`src/rtl/game_pkg.sv`:
```
// Shared game constants and types for the projectile throw path.
package game_pkg;
  localparam int unsigned SCREEN_W = 1024;
  localparam int unsigned SCREEN_H = 768;
  localparam int unsigned GROUND_Y = 600;
  localparam int unsigned COORD_W  = 12;
  localparam int unsigned FORCE_W  = 10;
  localparam int unsigned RGB_W    = 12;
  localparam int unsigned RAST_W   = 11;
  localparam int unsigned HOLD_W   = 8;

  typedef enum logic [1:0] {IDLE, FLIGHT, LANDED} throw_state_t;
  typedef logic signed [COORD_W-1:0] coord_t;
  typedef logic [6:0]                speed_x_t;
  typedef logic signed [7:0]         speed_y_t;
endpackage

```
`src/rtl/vga_if.sv`:
```
// VGA raster timing plus pixel colour between pipeline stages.
interface vga_if;
  import game_pkg::*;
  logic [RAST_W-1:0] hcount;
  logic [RAST_W-1:0] vcount;
  logic              hsync;
  logic              vsync;
  logic              hblnk;
  logic              vblnk;
  logic [RGB_W-1:0]  rgb;

  modport master (output hcount, vcount, hsync, vsync, hblnk, vblnk, rgb);
  modport slave  (input  hcount, vcount, hsync, vsync, hblnk, vblnk, rgb);
endinterface

```
`src/rtl/projectile_physics.sv`:
```
// Frame-step integrator: position/velocity registers and landing detection on the stepped result.
module projectile_physics import game_pkg::*; #(
  parameter int START_X  = 900,
  parameter int START_Y  = 380,
  parameter int GROUND_Y = 600,
  parameter int GRAVITY  = 1
) (
  input  logic       clk,
  input  logic       rst,
  input  logic       load,
  input  logic       step,
  input  logic       home,
  input  logic [7:0] force_hi,
  output coord_t     pos_x,
  output coord_t     pos_y,
  output logic       hit_ground_c,
  output logic       hit_oob_c
);
  localparam logic signed [12:0] GROUND13 = 13'(GROUND_Y);
  localparam logic signed [12:0] X_MAX    = 13'(SCREEN_W - 1);

  speed_x_t               vx;
  speed_y_t               vy;
  logic signed [12:0]     nx;
  logic signed [12:0]     ny;
  logic signed [8:0]      vy_sum;
  speed_y_t               vy_next;

  // Candidate next-frame state, using the current vy (explicit Euler).
  always_comb begin
    nx           = 13'(pos_x) - $signed({6'b000000, vx});
    ny           = 13'(pos_y) + 13'(vy);
    vy_sum       = 9'(vy) + 9'(GRAVITY);
    vy_next      = (vy_sum > 9'sd127) ? 8'sd127 : 8'(vy_sum);
    hit_ground_c = (ny >= GROUND13);
    hit_oob_c    = (nx < 13'sd0) || (nx > X_MAX);
  end

  always_ff @(posedge clk or posedge rst) begin
    if (rst) begin
      pos_x <= 12'(START_X);
      pos_y <= 12'(START_Y);
      vx    <= '0;
      vy    <= '0;
    end else if (load) begin
      pos_x <= 12'(START_X);
      pos_y <= 12'(START_Y);
      vx    <= force_hi[7:1];
      vy    <= 8'(-$signed({1'b0, force_hi}));
    end else if (home) begin
      pos_x <= 12'(START_X);
      pos_y <= 12'(START_Y);
      vx    <= '0;
      vy    <= '0;
    end else if (step) begin
      pos_x <= 12'(nx);
      pos_y <= hit_ground_c ? 12'(GROUND_Y) : 12'(ny);
      vy    <= vy_next;
    end
  end
endmodule

```
`src/rtl/throw_projectile.sv`:
```
// Launches a projectile on space release, tracks IDLE/FLIGHT/LANDED and overlays its sprite on the VGA stream.
module throw_projectile import game_pkg::*; #(
  parameter int             START_X     = 900,
  parameter int             START_Y     = 380,
  parameter int             GROUND_Y    = 600,
  parameter int             GRAVITY     = 1,
  parameter int             BALL_SIZE   = 8,
  parameter logic [11:0]    BALL_RGB    = 12'hFF0,
  parameter int             HOLD_FRAMES = 60
) (
  input  logic               clk,
  input  logic               rst,
  input  logic               space,
  input  logic [FORCE_W-1:0] throw_force,
  vga_if.slave               vga_in,
  vga_if.master              vga_out,
  output logic               in_flight,
  output logic               landed,
  output logic               out_of_bounds,
  output coord_t             pos_x,
  output coord_t             pos_y
);
  localparam logic [HOLD_W-1:0]  HOLD_LAST = HOLD_W'(HOLD_FRAMES - 1);
  localparam logic signed [12:0] BS        = 13'(BALL_SIZE);

  throw_state_t      state;
  logic              space_prev;
  logic              launch_pend;
  logic              vblnk_prev;
  logic [HOLD_W-1:0] hold_cnt;
  logic              tick_c;
  logic              load_c;
  logic              step_c;
  logic              home_c;
  logic              hit_ground_c;
  logic              hit_oob_c;
  logic              sprite_on_c;
  logic signed [12:0] hc, vc, px, py;

  always_comb begin
    tick_c = vga_in.vblnk & ~vblnk_prev;
    load_c = launch_pend && (state == IDLE) && (throw_force != '0);
    step_c = tick_c && (state == FLIGHT);
    home_c = tick_c && (state == LANDED) && (hold_cnt == HOLD_LAST);
  end

  projectile_physics #(
    .START_X (START_X),
    .START_Y (START_Y),
    .GROUND_Y(GROUND_Y),
    .GRAVITY (GRAVITY)
  ) u_phys (
    .clk         (clk),
    .rst         (rst),
    .load        (load_c),
    .step        (step_c),
    .home        (home_c),
    .force_hi    (throw_force[9:2]),
    .pos_x       (pos_x),
    .pos_y       (pos_y),
    .hit_ground_c(hit_ground_c),
    .hit_oob_c   (hit_oob_c)
  );

  // Release detect, frame tick edge and throw FSM; force is sampled one cycle after release.
  always_ff @(posedge clk or posedge rst) begin
    if (rst) begin
      state         <= IDLE;
      space_prev    <= 1'b0;
      launch_pend   <= 1'b0;
      vblnk_prev    <= 1'b0;
      hold_cnt      <= '0;
      in_flight     <= 1'b0;
      landed        <= 1'b0;
      out_of_bounds <= 1'b0;
    end else begin
      space_prev  <= space;
      launch_pend <= space_prev & ~space;
      vblnk_prev  <= vga_in.vblnk;
      landed      <= 1'b0;
      case (state)
        IDLE: begin
          if (load_c) begin
            state         <= FLIGHT;
            in_flight     <= 1'b1;
            out_of_bounds <= 1'b0;
          end
        end
        FLIGHT: begin
          if (step_c && (hit_ground_c || hit_oob_c)) begin
            state         <= LANDED;
            in_flight     <= 1'b0;
            landed        <= 1'b1;
            hold_cnt      <= '0;
            out_of_bounds <= ~hit_ground_c;
          end
        end
        LANDED: begin
          if (home_c) begin
            state    <= IDLE;
            hold_cnt <= '0;
          end else if (tick_c) begin
            hold_cnt <= hold_cnt + 1'b1;
          end
        end
        default: state <= IDLE;
      endcase
    end
  end

  // Sprite overlay; timing passes straight through.
  always_comb begin
    hc = $signed({2'b00, vga_in.hcount});
    vc = $signed({2'b00, vga_in.vcount});
    px = 13'(pos_x);
    py = 13'(pos_y);
    sprite_on_c = (state != IDLE) && !out_of_bounds &&
                  (hc >= px) && (hc < px + BS) &&
                  (vc >= py) && (vc < py + BS);
  end

  assign vga_out.hcount = vga_in.hcount;
  assign vga_out.vcount = vga_in.vcount;
  assign vga_out.hsync  = vga_in.hsync;
  assign vga_out.vsync  = vga_in.vsync;
  assign vga_out.hblnk  = vga_in.hblnk;
  assign vga_out.vblnk  = vga_in.vblnk;
  assign vga_out.rgb    = sprite_on_c ? BALL_RGB : vga_in.rgb;
endmodule

```
`src/flat_wrapper.sv`:
```
// flat-port wrapper written by rule: the top's interface ports become plain ports
module throw_projectile_flat import game_pkg::*;
#(
  parameter int             START_X     = 900,
  parameter int             START_Y     = 380,
  parameter int             GROUND_Y    = 600,
  parameter int             GRAVITY     = 1,
  parameter int             BALL_SIZE   = 8,
  parameter logic [11:0]    BALL_RGB    = 12'hFF0,
  parameter int             HOLD_FRAMES = 60
)
  (clk, rst, space, throw_force, in_flight, landed, out_of_bounds, pos_x, pos_y, vga_in_hcount, vga_in_vcount, vga_in_hsync, vga_in_vsync, vga_in_hblnk, vga_in_vblnk, vga_in_rgb, vga_out_hcount, vga_out_vcount, vga_out_hsync, vga_out_vsync, vga_out_hblnk, vga_out_vblnk, vga_out_rgb);
  vga_if vga_in_i ();
  vga_if vga_out_i ();
  input  logic clk;
  input  logic rst;
  input  logic space;
  input  logic [FORCE_W-1:0] throw_force;
  output logic in_flight;
  output logic landed;
  output logic out_of_bounds;
  output coord_t pos_x;
  output coord_t pos_y;
  input wire logic [$bits(vga_in_i.hcount)-1:0] vga_in_hcount;
  input wire logic [$bits(vga_in_i.vcount)-1:0] vga_in_vcount;
  input wire logic [$bits(vga_in_i.hsync)-1:0] vga_in_hsync;
  input wire logic [$bits(vga_in_i.vsync)-1:0] vga_in_vsync;
  input wire logic [$bits(vga_in_i.hblnk)-1:0] vga_in_hblnk;
  input wire logic [$bits(vga_in_i.vblnk)-1:0] vga_in_vblnk;
  input wire logic [$bits(vga_in_i.rgb)-1:0] vga_in_rgb;
  output wire logic [$bits(vga_out_i.hcount)-1:0] vga_out_hcount;
  output wire logic [$bits(vga_out_i.vcount)-1:0] vga_out_vcount;
  output wire logic [$bits(vga_out_i.hsync)-1:0] vga_out_hsync;
  output wire logic [$bits(vga_out_i.vsync)-1:0] vga_out_vsync;
  output wire logic [$bits(vga_out_i.hblnk)-1:0] vga_out_hblnk;
  output wire logic [$bits(vga_out_i.vblnk)-1:0] vga_out_vblnk;
  output wire logic [$bits(vga_out_i.rgb)-1:0] vga_out_rgb;
  assign vga_in_i.hcount = vga_in_hcount;
  assign vga_in_i.vcount = vga_in_vcount;
  assign vga_in_i.hsync = vga_in_hsync;
  assign vga_in_i.vsync = vga_in_vsync;
  assign vga_in_i.hblnk = vga_in_hblnk;
  assign vga_in_i.vblnk = vga_in_vblnk;
  assign vga_in_i.rgb = vga_in_rgb;
  assign vga_out_hcount = vga_out_i.hcount;
  assign vga_out_vcount = vga_out_i.vcount;
  assign vga_out_hsync = vga_out_i.hsync;
  assign vga_out_vsync = vga_out_i.vsync;
  assign vga_out_hblnk = vga_out_i.hblnk;
  assign vga_out_vblnk = vga_out_i.vblnk;
  assign vga_out_rgb = vga_out_i.rgb;
  throw_projectile #(.START_X(START_X), .START_Y(START_Y), .GROUND_Y(GROUND_Y), .GRAVITY(GRAVITY), .BALL_SIZE(BALL_SIZE), .BALL_RGB(BALL_RGB), .HOLD_FRAMES(HOLD_FRAMES)) u_core (.clk(clk), .rst(rst), .space(space), .throw_force(throw_force), .vga_in(vga_in_i), .vga_out(vga_out_i), .in_flight(in_flight), .landed(landed), .out_of_bounds(out_of_bounds), .pos_x(pos_x), .pos_y(pos_y));
endmodule
```
`config.mk`:
```
export PLATFORM = ihp-sg13g2
export DESIGN_NAME = throw_projectile_flat
export DESIGN_NICKNAME = d
export VERILOG_FILES = /design/src/rtl/game_pkg.sv /design/src/rtl/vga_if.sv /design/src/rtl/projectile_physics.sv /design/src/rtl/throw_projectile.sv /design/src/flat_wrapper.sv
export SDC_FILE = /design/constraint.sdc
export NUM_CORES = 1
export LEC_CHECK = 0
export BUFFER_PORTS_ARGS = -buffer_cell sg13g2_buf_2
export CAP_MARGIN = 20
export CORE_MARGIN = 30
export CORE_UTILIZATION = 45
export DETAILED_ROUTE_END_ITERATION = 12
export GPL_TIMING_DRIVEN = 0
export PLACE_DENSITY = 0.67
export REMOVE_ABC_BUFFERS = 1
export SYNTH_ARGS = -nofsm -noshare
export SYNTH_HDL_FRONTEND = slang
export SYNTH_HIERARCHICAL = 1
export SYNTH_SLANG_ARGS = --single-unit
```
`constraint.sdc`:
```
create_clock -name clk -period 6.4 [get_ports clk]
set_clock_uncertainty 0.2 [all_clocks]
set_input_delay 0.96 -clock clk [delete_from_list [all_inputs] [get_ports clk]]
set_output_delay 0.96 -clock clk [all_outputs]
set_load 0.1 [all_outputs]
```
==> metrics.log <==
INFO  metric cpPeakStageDelay = 240 ps
INFO  metric outcome = finished, final reports clean
INFO  metric yosys_register_bits = 55
INFO  metric number_of_max_fanout_violations_in_the_final_report = 0
INFO  metric rsz0062_at_grt = false
INFO  metric gpl.final_weighted_congestion = 0.591
INFO  metric p_leak = 606 nW
INFO  metric post_drt_wl_per_cell = 26.1 um
INFO  metric min_period = 3810 ps
INFO  metric post_synth.cell_area_avg = 12.5 um2
INFO  metric criticalPathCategory = input pin to primary output
INFO  metric max_cap_viol_count = 0
INFO  metric cts_tree = built
INFO  metric drtIter0Drc = 400
INFO  metric detailroute.wirelength.metal4 = 1050 um
INFO  metric timing.final.crit_share = 59.5%
INFO  metric cell_internal_pwr = 1.09 mW
INFO  metric layout-drive-gt1-share = 15.4%
INFO  metric synth.largest_area_cell = dfrbpq_1
INFO  metric die-area = 39600 um2
INFO  metric worstSkewPairLatency = 180 ps
INFO  metric pwr-share-clk = 9.5%
INFO  metric power_density = 203 nW/um2
INFO  metric wirelength_metal2 = 10800 um
INFO  metric diodes = 0
INFO  metric cp_slowest_cell = a221oi_1
INFO  metric core = 18900 um2
INFO  metric detailroute.via_count = 5340
INFO  metric synth_area = 8690 um2
INFO  metric critical_path.cell_chain = buf_2 -> nor2b_1 -> nor3_1 -> nor4_1 -> o21ai_1 -> a221oi_1 -> nand3b_1 -> nand4_1 -> nand4_1 -> buf_1 -> and2_1 -> buf_2
INFO  metric synth_seq_area_share = 31.0%
INFO  metric post_cts_hold_buffers = 0
INFO  metric power.net_switching = 0.908 mW
INFO  metric die_height = 199 um
INFO  metric timing.critical_path.fanout_max = 8
INFO  metric timing.hold.ws = 60.0 ps
INFO  metric synth-warning-count = 5
INFO  metric tritoncts.num_buffers = 9
INFO  metric dominant_cells_by_area_after_synthesis = dfrbpq_1 (31%), o21ai_1 (8.2%), nor2_1 (5.9%)
INFO  metric worst_slew_pin_slew = 687 ps
INFO  metric detailed_place_hpwl = 18000 um
INFO  metric setup.worst_path.start_class = input pin
INFO  metric syn-instance-count = 698
INFO  metric pin_count_of_the_biggest_net_entering_global_routing = 9
INFO  metric track_usage = 7.16%
INFO  metric synthToLayoutAreaGrowth = 13.8%
INFO  metric finalSetupViolations = 0
INFO  metric post-cts-setup-buffers = 0
INFO  metric post_placement_cell_count = 815
INFO  metric initial_antenna_violation_count = 0
INFO  metric io-pin-count = 116
INFO  metric finish.net_count = 877
INFO  metric drc_errors = 0
INFO  metric first_global_vias = 5092
INFO  metric seqPwrFrac = 36.4%
INFO  metric via_per_inst = 6.47
INFO  metric area_share_of_the_largest_cell_type_after_synthesis = 31.0%
INFO  metric total_detailed_routing_wirelength = 21600 um
INFO  metric port_buffers = 109
INFO  metric hold_violations = 0
INFO  metric power_frac_comb = 54.1%
INFO  metric finalMaxSlewViolations = 0
INFO  metric totalNegativeSetupSlack = 0 ps
INFO  metric starting_density_of_the_core = 46.0%
INFO  metric well_tap_count = 0
INFO  metric hp-class = register to register
INFO  metric fmaxAchievable = 262 MHz
INFO  metric endpoint_kind = primary output
INFO  metric postRouteAntennaNets = 0
INFO  metric netSwitchingFraction = 45.3%
INFO  metric clock-sinks = 55
INFO  metric layout_setup_ws = 2590 ps
INFO  metric layout.cells.non_filler = 825
INFO  metric clkSlewWorstSetupHoldPaths = 30 ps
INFO  metric dpl_worst_slack = 2550 ps
INFO  metric post_cts.resized_instances = 0
INFO  metric chipWidth = 199 um
INFO  metric final_util = 52.4%
INFO  metric cts-root-buf = buf_8
INFO  metric kind_of_cell_with_the_highest_combined_delay_on_the_critical_path = simple AND/OR/NAND/NOR gates
INFO  metric timing.critical_path.required = 5240 ps
INFO  metric cts_max_path_buffers = 2
INFO  metric fp-row-count = 36
INFO  metric metal3WireLength = 9740 um
INFO  metric timing.slew.headroom = 72.6%
INFO  metric worst_ir_drop_vdd = 2.53 mV
INFO  metric yosys.cell_types.count = 34
INFO  metric first_pass_grt_wire_length = 33500 um
INFO  metric number_of_levels_in_the_clock_h_tree = 3
INFO  metric crit_arrival = 2650 ps
INFO  metric drt_first_pass_iters = 5
INFO  metric globalRouteOverflowTotal = 0
INFO  metric worstPathBufferInverterCount = 3
==> metrics by stage <==
step	power, mW	area [um2]
CTS	2.00	9890
global placement	1.75	9320
detailed placement	1.81	9670
floorplan	1.52	8330
global route	2.13	9890
finish	2.00	9890
==> cell families after synthesis <==
kind of cell | Yosys count | share of synthesized area, %
AND/OR/NAND/NOR | 337 | 34.7
flip-flops | 55 | 31.0
XOR/XNOR | 27 | 4.51
buffers and inverters | 97 | 7.66
multiplexers | 6 | 1.27
AO/OA/AOI/OAI | 176 | 20.9
==> layout by cell type, fill, tap and decap left out, types with 3 or more instances in the layout <==
cell,count
nand2b_1,45
and2_1,12
xnor2_1,19
and4_1,3
or2_1,9
a21o_1,13
or4_1,5
nand4_1,13
buf_2,109
nand2_1,68
nor2_1,71
xor2_1,8
nor3_1,26
a21oi_1,41
inv_1,57
or3_1,6
buf_8,9
o21ai_1,79
a22oi_1,17
nand3b_1,10
nor4_1,10
mux2_1,5
nand3_1,22
or4_2,5
and3_1,4
nor2b_1,26
a221oi_1,25
dfrbpq_1,55
buf_1,49
==> power groups by stage <==
stage	clock network, mW	logic [mW]	registers [mW]
detailed placement	0	1.08	0.734
global route	0.206	1.18	0.745
CTS	0.193	1.08	0.730
floorplan	0	0.663	0.854
global placement	0	0.989	0.762
finish	0.190	1.08	0.729
==> sequential cells by signal (all words and copies together), names as in the netlist <==
| name | flops |
|---|---|
| u_core/u_phys/pos_x | 12 |
| u_core/out_of_bounds | 1 |
| u_core/hold_cnt | 8 |
| u_core/u_phys/vy | 8 |
| u_core/landed | 1 |
| u_core/in_flight | 1 |
| u_core/u_phys/pos_y | 12 |
| u_core/state | 2 |
| u_core/u_phys/vx | 7 |
| u_core/vblnk_prev | 1 |
| u_core/launch_pend | 1 |
| u_core/space_prev | 1 |
==> final timing paths <==
| kind | startpoint | to | slack [ps] | cells past startpoint |
|---|---|---|---|---|
| setup reg to reg | u_core/u_phys/pos_y[7]$_DFFE_PP0P_ | u_core/hold_cnt[4]$_DFFE_PP0P_ | 3080 | 17 |
| min in group asynchronous | rst | u_core/u_phys/vx[3]$_DFFE_PP0P_ | 970 | 3 |
| setup / recovery | vga_in_vcount[7] | vga_out_rgb[3] | 2590 | 12 |
| hold reg to reg | u_core/space_prev$_DFF_PP0_ | u_core/launch_pend$_DFF_PP0_ | 60 | 1 |
| hold / removal | u_core/space_prev$_DFF_PP0_ | u_core/launch_pend$_DFF_PP0_ | 60 | 1 |
| max in group asynchronous | rst | u_core/u_phys/vy[0]$_DFFE_PP0P_ | 4600 | 4 |
==> worst register-to-register path, stage by stage, from the launching register on <==
cell      delay [ps]
dfrbpq_1         210
buf_1            160
buf_1            200
nor2b_1          260
nand4_1          160
a221oi_1         270
or3_1            180
a22oi_1           80
nand3b_1         130
o21ai_1          110
buf_1            180
nor2_1           100
nor3_1           300
nor2_1           140
buf_1            170
nand2b_1         150
or3_1            170
o21ai_1           40
==> per-layer routing <==
metal | global-route usage [%] | share of wire [%] | vias up
Metal3 | 11.1 | 45 | 217
Metal4 | 0.179 | 4.9 | 2
Metal2 | 18.1 | 50 | 2402
Metal1 | - | - | 2719
Metal5 | 0 | 0.051 | -
==> cell type report <==
type | instances | area [um2]
Clock inverter | 1 | 5.44
Multi-Input combinational cell | 546 | 5330
Inverter | 56 | 305
Timing Repair Buffer | 158 | 1340
Clock buffer | 9 | 212
Fill cell | 1117 | 8980
Sequential cell | 55 | 2690
==> cell usage after synthesis, drive strengths merged <==
cell type  count
a21o          14
a21oi         41
a221oi        25
a22oi         17
and2          12
and3           4
and4           3
buf           41
dfrbpq        55
inv           56
mux2           6
nand2         68
nand2b        45
nand3         22
nand3b        10
nand4         13
nor2          71
nor2b         26
nor3          27
nor4          10
o21ai         79
or2            9
or3            7
or4           10
xnor2         19
xor2           8
No activity file was read; power rests on OpenSTA's default activity.
